[config.mk]
export PLATFORM = asap7
export DESIGN_NAME = mem_access_stage
export DESIGN_NICKNAME = d
export VERILOG_FILES = /design/src/rtl/mips_pipe_pkg.sv /design/src/rtl/mem_perf_counters.sv /design/src/rtl/mem_access_stage.sv
export SDC_FILE = /design/constraint.sdc
export NUM_CORES = 1
export LEC_CHECK = 0
export BUFFER_PORTS_ARGS = -buffer_cell BUFx4_ASAP7_75t_R
export CAP_MARGIN = 15
export CORE_ASPECT_RATIO = 0.8
export CORE_MARGIN = 3
export CORE_UTILIZATION = 50
export CORNER = BC
export CTS_BUF_LIST = BUFx4_ASAP7_75t_R BUFx8_ASAP7_75t_R BUFx16f_ASAP7_75t_R
export DETAILED_ROUTE_END_ITERATION = 8
export PLACE_DENSITY = 0.86
export SYNTH_ARGS = -nofsm -noshare
export SYNTH_HDL_FRONTEND = slang
export SYNTH_HIERARCHICAL = 1
export SYNTH_MINIMUM_KEEP_SIZE = 0
export SYNTH_SLANG_ARGS = --single-unit
[constraint.sdc]
# times in ps, capacitances in fF
create_clock -name clk -period 415 [get_ports clk]
set_input_delay 124.5 -clock clk [delete_from_list [all_inputs] [get_ports clk]]
set_output_delay 124.5 -clock clk [all_outputs]
set_load 1 [all_outputs]
[src/rtl/mips_pipe_pkg.sv]
// ---------------------------------------------------------------------------
// mips_pipe_pkg : shared MEM-stage types and constants.  Rev 1.0
// ---------------------------------------------------------------------------
`default_nettype none

package mips_pipe_pkg;

  typedef enum logic [0:0] {
    IDLE = 1'b0,
    WAIT = 1'b1
  } mem_state_t;

  typedef enum logic [1:0] {
    FAULT_NONE     = 2'b00,
    FAULT_MISALIGN = 2'b01,
    FAULT_TIMEOUT  = 2'b10,
    FAULT_CONFLICT = 2'b11
  } mem_fault_t;

  localparam int c_default_timeout = 16;

endpackage : mips_pipe_pkg

`default_nettype wire

[src/rtl/mem_perf_counters.sv]
// ---------------------------------------------------------------------------
// mem_perf_counters : wrapping load/store/stall event counters.  Rev 1.0
// ---------------------------------------------------------------------------
`default_nettype none

module mem_perf_counters (
  input  logic        clk,
  input  logic        rst,
  input  logic        i_load_inc,
  input  logic        i_store_inc,
  input  logic        i_stall_inc,
  output logic [31:0] o_load_count,
  output logic [31:0] o_store_count,
  output logic [31:0] o_stall_count
);

  logic [31:0] r_load_count;
  logic [31:0] r_store_count;
  logic [31:0] r_stall_count;

  always_ff @(posedge clk) begin
    if (rst) begin
      r_load_count  <= 32'd0;
      r_store_count <= 32'd0;
      r_stall_count <= 32'd0;
    end else begin
      if (i_load_inc)  r_load_count  <= r_load_count  + 32'd1;
      if (i_store_inc) r_store_count <= r_store_count + 32'd1;
      if (i_stall_inc) r_stall_count <= r_stall_count + 32'd1;
    end
  end

  assign o_load_count  = r_load_count;
  assign o_store_count = r_store_count;
  assign o_stall_count = r_stall_count;

endmodule : mem_perf_counters

`default_nettype wire

[src/rtl/mem_access_stage.sv]
// ---------------------------------------------------------------------------
// mem_access_stage : MIPS MEM stage - dmem handshake FSM, stall, MEM/WB reg.
// Rev 1.0
// ---------------------------------------------------------------------------
`default_nettype none

module mem_access_stage
  import mips_pipe_pkg::*;
#(
  parameter int TIMEOUT_CYCLES = c_default_timeout
) (
  input  logic        clk,
  input  logic        reset,
  input  logic [31:0] ULAout_in,
  input  logic [31:0] write_data_in,
  input  logic        zero_in,
  input  logic        branch_in,
  input  logic [31:0] pc_branch_in,
  input  logic [4:0]  write_reg_in,
  input  logic        regwrite_in,
  input  logic        memtoreg_in,
  input  logic        memread_in,
  input  logic        memwrite_in,
  output logic        dmem_req,
  output logic        dmem_we,
  output logic [31:0] dmem_addr,
  output logic [31:0] dmem_wdata,
  input  logic        dmem_ack,
  input  logic [31:0] dmem_rdata,
  output logic        stall,
  output logic        pcsrc,
  output logic [31:0] pc_branch_out,
  output logic [31:0] readdata_out,
  output logic [31:0] ULAout_out,
  output logic [4:0]  write_reg_out,
  output logic        regwrite_out,
  output logic        memtoreg_out,
  output logic        wb_valid,
  output logic [1:0]  fault_out,
  output logic [31:0] load_count,
  output logic [31:0] store_count,
  output logic [31:0] stall_count
);

  localparam logic [7:0] c_timeout = 8'(TIMEOUT_CYCLES);

  mem_state_t  r_state;
  logic [7:0]  r_wait_cnt;

  logic        w_conflict;
  logic        w_mem_op;
  logic        w_misalign;
  logic        w_issue;
  logic        w_timed_out;
  logic        w_acked;
  logic        w_is_load;
  logic        w_is_store;
  mem_fault_t  w_fault;

  logic [31:0] r_readdata;
  logic [31:0] r_ulaout;
  logic [4:0]  r_write_reg;
  logic        r_regwrite;
  logic        r_memtoreg;
  logic        r_wb_valid;
  mem_fault_t  r_fault;

  assign w_conflict  = memread_in & memwrite_in;
  assign w_mem_op    = memread_in ^ memwrite_in;
  assign w_misalign  = w_mem_op & (ULAout_in[1:0] != 2'b00);
  assign w_issue     = w_mem_op & ~w_misalign;
  assign w_is_load   = memread_in & ~memwrite_in;
  assign w_is_store  = memwrite_in & ~memread_in;
  // Timeout fires on the WAIT cycle whose count equals the limit; that cycle
  // completes rather than stalls, giving TIMEOUT_CYCLES+1 stalled cycles.
  assign w_timed_out = (r_state == WAIT) && (r_wait_cnt == c_timeout);

  assign dmem_req   = ((r_state == IDLE) & w_issue) | (r_state == WAIT);
  assign dmem_we    = memwrite_in;
  assign dmem_addr  = ULAout_in;
  assign dmem_wdata = write_data_in;
  assign w_acked    = dmem_req & dmem_ack;

  assign stall = ((r_state == IDLE) & w_issue & ~dmem_ack) |
                 ((r_state == WAIT) & ~dmem_ack & ~w_timed_out);

  assign pcsrc         = branch_in & zero_in;
  assign pc_branch_out = pc_branch_in;

  always_comb begin
    w_fault = FAULT_NONE;
    if (w_conflict)
      w_fault = FAULT_CONFLICT;
    else if (w_misalign)
      w_fault = FAULT_MISALIGN;
    else if (w_timed_out && !dmem_ack)
      w_fault = FAULT_TIMEOUT;
  end

  always_ff @(posedge clk) begin
    if (reset) begin
      r_state    <= IDLE;
      r_wait_cnt <= 8'd0;
    end else begin
      case (r_state)
        IDLE: begin
          if (w_issue && !dmem_ack) begin
            r_state    <= WAIT;
            r_wait_cnt <= 8'd0;
          end
        end
        WAIT: begin
          if (dmem_ack || w_timed_out) begin
            r_state    <= IDLE;
            r_wait_cnt <= 8'd0;
          end else begin
            r_wait_cnt <= r_wait_cnt + 8'd1;
          end
        end
        default: begin
          r_state    <= IDLE;
          r_wait_cnt <= 8'd0;
        end
      endcase
    end
  end

  always_ff @(posedge clk) begin
    if (reset || stall) begin
      r_readdata  <= 32'd0;
      r_ulaout    <= 32'd0;
      r_write_reg <= 5'd0;
      r_regwrite  <= 1'b0;
      r_memtoreg  <= 1'b0;
      r_wb_valid  <= 1'b0;
      r_fault     <= FAULT_NONE;
    end else begin
      r_readdata  <= (w_is_load && w_acked) ? dmem_rdata : 32'd0;
      r_ulaout    <= ULAout_in;
      r_write_reg <= write_reg_in;
      r_regwrite  <= regwrite_in & (w_fault == FAULT_NONE);
      r_memtoreg  <= memtoreg_in;
      r_wb_valid  <= 1'b1;
      r_fault     <= w_fault;
    end
  end

  assign readdata_out  = r_readdata;
  assign ULAout_out    = r_ulaout;
  assign write_reg_out = r_write_reg;
  assign regwrite_out  = r_regwrite;
  assign memtoreg_out  = r_memtoreg;
  assign wb_valid      = r_wb_valid;
  assign fault_out     = r_fault;

  mem_perf_counters u_perf (
    .clk           (clk),
    .rst           (reset),
    .i_load_inc    (w_acked & w_is_load),
    .i_store_inc   (w_acked & w_is_store),
    .i_stall_inc   (stall),
    .o_load_count  (load_count),
    .o_store_count (store_count),
    .o_stall_count (stall_count)
  );

endmodule : mem_access_stage

`default_nettype wire

==> qor.csv, run 1 <==
metric,value,unit
outcome,completed,
clock-pin transition on the worst setup and hold timing paths,14,ps
reg2reg path depth,9,
pin count of the biggest net entering global routing,33,
Skew-Pair Late Insertion Delay,81,ps
Final #Nets,1290,
Yosys top cell by area,DFFHQNx1,
startpoint types,register,
share of cells above drive strength 1,46.77,%
io pins,412,
vias in the first global route,7794,
largest family of logic cells by synthesized area,simple AND/OR/NAND/NOR gates,
clk buf depth,2,
WP data arrival,264,ps
PwrDens,10060,nW/µm²
Worst Hold Class,register to register,
dpl hpwl,2676,µm
maxcap violations,0,
Post-Route WL,3200,µm
ys async rst share,0,%
post-synthesis simple-gate area fraction,29.19,%
required time worst endpoint,291,ps
DRT iter0 DRCs,173,
post-synthesis xor/xnor area fraction,7.282,%
DRC,0,
P&R area growth vs syn,25.68,%
Core Area,235.5,µm²
Die Width,23.49,µm
critical path type,register to output pin,
worst vdd ir,0.004823,V
Via-to-Cell Ratio,6.667,
final period utilization,93.60,%
Synth top area share,42.66,%
CTS Buf Count,17,
fin. max-slew vios,0,
die height,19.99,µm
largest cells by area after synthesis,"DFFHQNx1, BUFx2, INVx1",
Static Leakage,107.4,nW
unrepaired setup endpoints after global routing,false,
number of diodes,0,
final hold vios,0,
Seq cells post-synth,179,
Via Count,8407,
CTS H-tree depth,4,
Initial DRT Pass Iterations,4,
CTS Root Cell,BUFx4,
r2r setup slk,87,ps
Max-slew headroom,69.42,%
Final setup viols,0,
Post-CTS Hold Buffers,0,
CP Capture Type,output pin,
Worst Hold Endpoint,u_perf/o_store_count[6],
pre-CTS setup slack,16.10,ps
Hold Crit Start,u_perf/o_store_count[6],
post-synthesis sequential area ratio,42.66,%
FP Rows,50,
wire per inst,2.538,µm
"Distinct cells, synth",32,
full die area,469.5,µm²
hold depth,1,
IO Port Bufs,283,
Starting Density,51.96,%
Final min period,388.4,ps
total global-route track usage,7.958,%
worst slew pin tran,97.87,ps
clk_skew,7.815,ps
RR Endpoint,u_perf/o_stall_count[27],
Yosys warning total,33,
post-synthesis compound-gate area fraction,5.744,%
Synth Cell Area,122.3,µm²
CTS sink cnt,179,
grt total ovfl,0,
Setup TNS,0,ps
setup ws final,26.56,ps
primary flip-flop cell chosen by synthesis mapping,DFFHQNx1,
synthesized net count,1116,
first-pass GRT wire length,4652,µm
TritonCTS clock tree,done,
GPL Wtd Cong,0.5627,
Antenna Violating Nets Remaining,0,
maximum fanout along the worst path,9,
adder-cell area share of the yosys netlist,0.1073,%
number of gates resized after cts,0,
Critical R2R Launch,r_wait_cnt[3],
Max Freq,2.574,GHz
Synth Instances,974,
postcts setup bufs,0,
Mapped Avg Cell Area,0.1256,µm²
==> state kept, by name (all words and copies together), names as in the netlist <==
register / count
ULAout_out: 32
readdata_out: 32
u_perf/o_load_count: 32
u_perf/o_stall_count: 32
u_perf/o_store_count: 32
r_wait_cnt: 8
write_reg_out: 5
fault_out: 2
memtoreg_out: 1
r_state: 1
regwrite_out: 1
wb_valid: 1
==> cells in the mapped netlist, types with 15 or more instances <==
| cell | number |
|---|---|
| BUFx2 | 126 |
| AOI21x1 | 15 |
| INVx1 | 184 |
| AND2x2 | 89 |
| OR3x1 | 56 |
| NAND2x1 | 16 |
| DFFHQNx1 | 179 |
| OR5x1 | 25 |
| AND2x4 | 39 |
| OAI21x1 | 30 |
| OR4x1 | 58 |
| OR2x2 | 27 |
| AND3x1 | 31 |
| XNOR2x2 | 49 |
==> layout by cell type, fill, tap and decap left out, types with 2 or more instances in the layout <==
master / instances
BUFx4: 284
INVx1: 183
DFFHQNx1: 179
AND2x2: 89
OR4x1: 58
OR3x1: 56
XNOR2x2: 49
AND2x4: 39
AND3x1: 31
OAI21x1: 30
OR2x2: 27
OR5x1: 25
NAND2x1: 16
BUFx16f: 16
AOI21x1: 15
XNOR2x1: 6
NOR2x1: 6
BUFx3: 6
OA211x2: 4
OA21x2: 4
AO21x1: 4
AND4x1: 3
CKINVDCx10: 3
AND3x2: 3
NAND3x1: 2
OA33x2: 2
CKINVDCx5p33: 2
CKINVDCx6p67: 2
INVx8: 2
INVx6: 2
BUFx6f: 2
==> routing by layer <==
| layer | vias up | routed length (µm) | track usage [%] |
|---|---|---|---|
| M4 | 289 | 463 | 6.180 |
| M1 | 3323 | - | - |
| M5 | 54 | 339 | 4.669 |
| M3 | 564 | 1374 | 14.47 |
| M6 | 2 | 29 | 0.7535 |
| M7 | - | 0 | 0 |
| M2 | 4175 | 993 | 13.75 |
==> cells by family after synthesis <==
group / count (synthesis)
fa+ha+maj: 1
xor+xnor: 55
simple gates: 358
flops: 179
compound gates: 61
buf+inv: 320
==> power by group <==
group	switching [mW]	internal [mW]	leakage (nW)
logic	0.0427	0.0705	70.9
registers	0.00399	0.660	29.3
clock network	0.349	0.419	7.16
==> critical path, cell delays in order, from the launching register on <==
cell and delay (ps):
DFFHQNx1 55, AND4x1 27, AND5x2 39, OR2x2 24
NAND2x1 14, BUFx4 23
==> final cells by class <==
cell class                      instances  area [µm²]
Fill cell                            1127       81.71
Sequential cell                       179       52.20
Multi-Input combinational cell        475       51.77
Timing Repair Buffer                  291       29.70
Inverter                              184       8.063
Clock buffer                           17       5.234
Clock inverter                         15       3.878
Tap cell                              100       2.916
==> how the worst max path moves through the flow <==
stage | from | to | slack, ps | depth (start not counted)
final | r_wait_cnt[3] | stall | 27 | 5
after global routing | r_wait_cnt[3] | stall | 17 | 5
after CTS | r_wait_cnt[3] | stall | 24 | 5
after detailed placement | memwrite_in | u_perf/o_stall_count[27] | 16 | 9
after global placement | memwrite_in | u_perf/o_stall_count[27] | 22 | 9
after floorplan | memread_in | u_perf/o_stall_count[29] | 47 | 10
==> through the flow <==
stage               util [%]  hold slack, ps  total power, mW  cells  instance area (µm²)
floorplan                  -           37.64           0.7548    974                122.3
global placement       61.43           39.35           0.8001   1229                144.6
detailed placement     61.43           40.42           0.8010   1229                144.6
CTS                    65.30           40.61            1.557   1261                153.8
global route           65.30           41.04            1.584   1261                153.8
finish                 65.30           40.34            1.546   1261                153.8
Note: power is estimated with default switching activity, not from simulation.
==> run 2: changes to the inputs <==
--- a/config.mk
+++ b/config.mk
@@ -14,6 +14,7 @@
 export CTS_BUF_LIST = BUFx4_ASAP7_75t_R BUFx8_ASAP7_75t_R BUFx16f_ASAP7_75t_R
 export DETAILED_ROUTE_END_ITERATION = 8
 export PLACE_DENSITY = 0.86
+export REMOVE_ABC_BUFFERS = 1
 export SYNTH_ARGS = -nofsm -noshare
 export SYNTH_HDL_FRONTEND = slang
 export SYNTH_HIERARCHICAL = 1
==> constraint.sdc (replaced) <==
# times in ps, capacitances in fF
create_clock -name clk -period 385 [get_ports clk]
set_input_delay 115.5 -clock clk [delete_from_list [all_inputs] [get_ports clk]]
set_output_delay 115.5 -clock clk [all_outputs]
set_load 1 [all_outputs]
==> run 2 against run 1 <==
Effect of this change:
- register-to-register slack better by 6 ps
- final area hardly changed
- hold slack got worse by 1.1 ps
- clock-buffer cell count stayed put
- combinational power increased by 9%
- clock skew barely moved
- clock power is 6.9% higher
==> qor.csv, run 2 (same netlist as run 1, synthesis figures left out) <==
metric,value,unit
WL M2,1212,µm
Via Count,8697,
post-layout utilization of the core,65.31,%
fin. max-slew vios,0,
Via-to-Cell Ratio,6.870,
grt total ovfl,0,
clk buf depth,2,
most frequent cells in the layout,"BUFx4, INVx1, DFFHQNx1, AND2x2, OR4x1",
worst vdd ir,0.004556,V
full die area,469.5,µm²
DRT iter0 DRCs,187,
P&R area growth vs syn,25.69,%
PwrDens,10800,nW/µm²
setup ws final,10.35,ps
die height,19.99,µm
M3 Wirelength,1233,µm
dpl hpwl,3000,µm
CP Capture Type,output pin,
CP max stage delay,51,ps
FP Rows,50,
Crit path max-delay family,simple AND/OR/NAND/NOR gates,
first-pass GRT wire length,5163,µm
clock-pin transition on the worst setup and hold timing paths,15,ps
maxcap violations,0,
Core Area,235.5,µm²
Die Width,23.49,µm
Final min period,374.7,ps
Max-slew headroom,69.88,%
Static Leakage,108.4,nW
WP data arrival,259,ps
outcome,completed,
IO Port Bufs,283,
final hold vios,0,
worst slew pin tran,96.38,ps
GPL Wtd Cong,0.5621,
startpoint types,register,
wire per inst,2.868,µm
CTS sink cnt,179,
TritonCTS clock tree,done,
Antenna Violating Nets Remaining,0,
pin count of the biggest net entering global routing,43,
DRC,0,
CTS H-tree depth,4,
number of diodes,0,
Final setup viols,0,
vias in the first global route,7968,
WP buf/inv,1,
required time worst endpoint,270,ps
M4 routed WL,716,µm
Skew-Pair Late Insertion Delay,81,ps
Post-CTS Hold Buffers,0,
"most common cell after layout, fill and taps aside",BUFx4,
Worst Hold Class,register to register,
clk_skew,7.781,ps
final period utilization,97.31,%
CP cell instances,AND4x1 -> AND5x2 -> OR2x2 -> NAND2x1 -> BUFx4,
critical path's slowest cell,DFFHQNx2,
Starting Density,51.96,%
CTS Root Cell,BUFx4,
Initial DRT Pass Iterations,4,
Post-Route WL,3631,µm
CTS Buf Count,17,
critical path type,register to output pin,
Max Freq,2.669,GHz
total global-route track usage,8.930,%
io pins,412,
Final #Nets,1295,
maximum fanout along the worst path,9,
pre-CTS setup slack,18.88,ps
share of cells above drive strength 1,47.26,%
run 2: cell count changes in the layout (fill, tap and decap cells not counted), sizes merged:
cell / delta
CKINVDC: -2
BUF: +5
INV: +2
run 2: path summary, 6_finish.rpt:
path	cells past startpoint	from	end	slack, ps
worst max-delay path	5	r_wait_cnt[0]	stall	10
worst min-delay path	1	u_perf/o_store_count[6]	u_perf/o_store_count[6]	39
worst max register to register	10	r_wait_cnt[3]	u_perf/o_stall_count[17]	93
worst min register to register	1	u_perf/o_store_count[6]	u_perf/o_store_count[6]	39
run 2: worst register-to-register path, stage delays in order, from the launching register on:
cell and delay [ps]:
DFFHQNx2 53, AND4x1 21, AND5x2 30, OR2x2 26, NAND2x1 19, INVx1 14
OR5x1 34, BUFx6f 20, OR4x1 31, XNOR2x2 22, AND2x2 14
run 2: per-layer routing:
metal  track usage [%]  share of wire [%]
M3               12.74                 34
M2               16.83                 33
M6               3.793                4.4
M4               9.152                 20
M5               4.100                8.5
M7             0.01186                  0
run 2: repair_timing:
action | in CTS | in global routing
setup buffers | 0 | 1
gates resized for setup | 0 | 3
setup endpoints to repair | 0 | 1
run 2: area by class of cell:
cell class | instances | area (µm²)
Timing Repair Buffer | 296 | 30.20
Multi-Input combinational cell | 475 | 51.77
Fill cell | 1119 | 81.69
Clock inverter | 15 | 3.353
Inverter | 184 | 8.063
Sequential cell | 179 | 52.24
Tap cell | 100 | 2.916
Clock buffer | 17 | 5.234
run 2: per-stage QoR:
step / hold WS, ps / setup TNS, ps / std cells / total power, mW / cell area (µm²)
CTS: 39.28 / 0 / 1265 / 1.672 / 153.6
floorplan: 37.64 / 0 / 838 / 0.7834 / 112.0
detailed placement: 39.10 / 0 / 1233 / 0.8635 / 145.1
finish: 39.23 / 0 / 1266 / 1.661 / 153.8
global route: 40.72 / -0.008910 / 1266 / 1.698 / 153.8
global placement: 39.01 / 0 / 1233 / 0.8622 / 145.1
run 2: power breakdown:
group | total [mW] | switching, mW | internal (mW)
clock | 0.822 | 0.372 | 0.450
sequential | 0.716 | 0.00426 | 0.712
combinational | 0.123 | 0.0461 | 0.0764
total | 1.66 | 0.422 | 1.24
==> run 3: changes to the inputs <==
--- a/config.mk
+++ b/config.mk
@@ -14,7 +14,6 @@
 export CTS_BUF_LIST = BUFx4_ASAP7_75t_R BUFx8_ASAP7_75t_R BUFx16f_ASAP7_75t_R
 export DETAILED_ROUTE_END_ITERATION = 8
 export PLACE_DENSITY = 0.86
-export REMOVE_ABC_BUFFERS = 1
 export SYNTH_ARGS = -nofsm -noshare
 export SYNTH_HDL_FRONTEND = slang
 export SYNTH_HIERARCHICAL = 1
==> constraint.sdc (replaced) <==
# times in ps, capacitances in fF
create_clock -name clk -period 375 [get_ports clk]
set_input_delay 112.5 -clock clk [delete_from_list [all_inputs] [get_ports clk]]
set_output_delay 112.5 -clock clk [all_outputs]
set_load 1 [all_outputs]
==> run 3 against run 2 <==
Effect of this change:
- critical path depth increased by 1
- sequential cell count did not move
- clock-buffer cell count grew 2
- cell count rose by 0.55%
- global-route usage is 0.87 points lower
- critical path type unchanged
- largest cell class unchanged
- largest power group unchanged
==> qor.csv, run 3 (same netlist as run 1, synthesis figures left out) <==
metric,value,unit
vias in the first global route,8090,
Max Freq,2.736,GHz
clk buf depth,2,
FILL cells,1164,
Setup TNS,0,ps
worst vdd ir,0.007468,V
final period utilization,97.47,%
post-layout utilization of the core,65.76,%
part of the power in registers,41.8,%
Final #Nets,1302,
worst slew pin tran,86.78,ps
clock-pin transition on the worst setup and hold timing paths,13,ps
startpoint types,register,
number of diodes,0,
TritonCTS clock tree,done,
Net Switching,0.4387,mW
Post-Route WL,3262,µm
part of the power in the clock network,51.0,%
Skew-Pair Late Insertion Delay,85,ps
M4 routed WL,431,µm
Initial DRT Pass Iterations,4,
CTS Buf Count,17,
maxcap violations,0,
share of cells above drive strength 1,47.57,%
Core Area,235.5,µm²
first-pass GRT wire length,4712,µm
Static Leakage,109.6,nW
"most common cell after layout, fill and taps aside",BUFx4,
GPL Wtd Cong,0.5581,
unrepaired setup endpoints after global routing,false,
total global-route track usage,8.060,%
io pins,412,
Via-to-Cell Ratio,6.703,
CP max stage delay,45,ps
PwrDens,11360,nW/µm²
Worst Hold Margin,39.43,ps
wire per inst,2.562,µm
FP Rows,50,
Starting Density,51.96,%
CTS sink cnt,179,
critical path's slowest cell,DFFHQNx1,
Hold Crit Start,u_perf/o_store_count[6],
final hold vios,0,
DRT iter0 DRCs,181,
CTS Root Cell,BUFx4,
pin count of the biggest net entering global routing,37,
outcome,completed,
WP data arrival,253,ps
Sw Share,24.95,%
DRC,0,
CP Capture Type,output pin,
IO Port Bufs,283,
r2r setup slk,78,ps
required time worst endpoint,263,ps
WL M2,1031,µm
maximum fanout along the worst path,5,
Max-slew headroom,72.88,%
critical path type,register to output pin,
grt total ovfl,0,
combinational power share,7.2,%
CP cell instances,AND4x1 -> AND5x2 -> OR2x2 -> NAND2x1 -> BUFx3 -> BUFx4,
P&R area growth vs syn,26.56,%
Antenna Violating Nets Remaining,0,
Crit path max-delay family,simple AND/OR/NAND/NOR gates,
clk_skew,12.94,ps
Via Count,8533,
full die area,469.5,µm²
Final setup viols,0,
CP startpoint,r_wait_cnt[7],
dpl hpwl,2711,µm
CTS H-tree depth,4,
Die Width,23.49,µm
M3 Wirelength,1411,µm
Worst Hold Class,register to register,
Critical R2R Launch,r_wait_cnt[4],
WP buf/inv,2,
P_int,1.320,mW
fin. max-slew vios,0,
Final min period,365.5,ps
die height,19.99,µm
most frequent cells in the layout,"BUFx4, INVx1, DFFHQNx1, AND2x2, OR4x1",
"Power, Total",1.759,mW
==> run 3: worst paths after layout <==
| kind | cells after the start | end |
|---|---|---|
| hold / removal | 1 | u_perf/o_store_count[6] |
| hold reg to reg | 1 | u_perf/o_store_count[6] |
| setup reg to reg | 9 | u_perf/o_stall_count[27] |
| setup / recovery | 6 | stall |
==> run 3: worst register-to-register path, delay by kind of cell, from the launching register on <==
kind | cells | stage delay, ps
AO/OA/AOI/OAI | 1 | 9
buffers and inverters | 2 | 39
flip-flops | 1 | 47
AND/OR/NAND/NOR | 6 | 189
==> run 3: through the flow <==
| step | setup slack, ps | cells | instance area [µm²] |
|---|---|---|---|
| floorplan | 19.12 | 974 | 122.3 |
| global placement | 4.131 | 1235 | 145.2 |
| detailed placement | 0.2171 | 1235 | 145.2 |
| CTS | 0.5636 | 1270 | 154.6 |
| global route | 1.546 | 1273 | 154.8 |
| finish | 9.504 | 1273 | 154.8 |
==> run 3: layout make-up <==
cell class                 count  area, µm²  area share [%]
tap                          100      2.916           1.883
timing repair buffer         303      30.75           19.86
clock buffer                  19      5.876           3.795
sequential                   179      52.24           33.74
clock inverter                13      3.222           2.081
multi-input combinational    475      51.77           33.44
inverter                     184      8.063           5.207
==> run 3: repair_timing <==
action | 4_1_cts | 5_1_grt
resized for setup | 3 | 0
hold buffers | 0 | 0
pin swaps | 0 | 1
setup endpoints to repair | 1 | 1
setup buffers | 3 | 3
==> run 3: power by group through the flow <==
stage          combinational [mW]  clock, mW  sequential [mW]
4_1_cts                     0.129      0.901            0.736
5_1_grt                     0.132      0.929            0.734
2_1_floorplan              0.0771          0            0.758
3_5_place_dp                0.129          0            0.759
3_3_place_gp                0.128          0            0.759
6_report                    0.127      0.896            0.735
==> run 3: metal layers <==
layer	share of wire, %	GRT usage [%]
M2	32	14.14
M5	11	5.046
M6	0.92	0.7535
M3	43	14.99
M4	13	5.284
M7	0	0
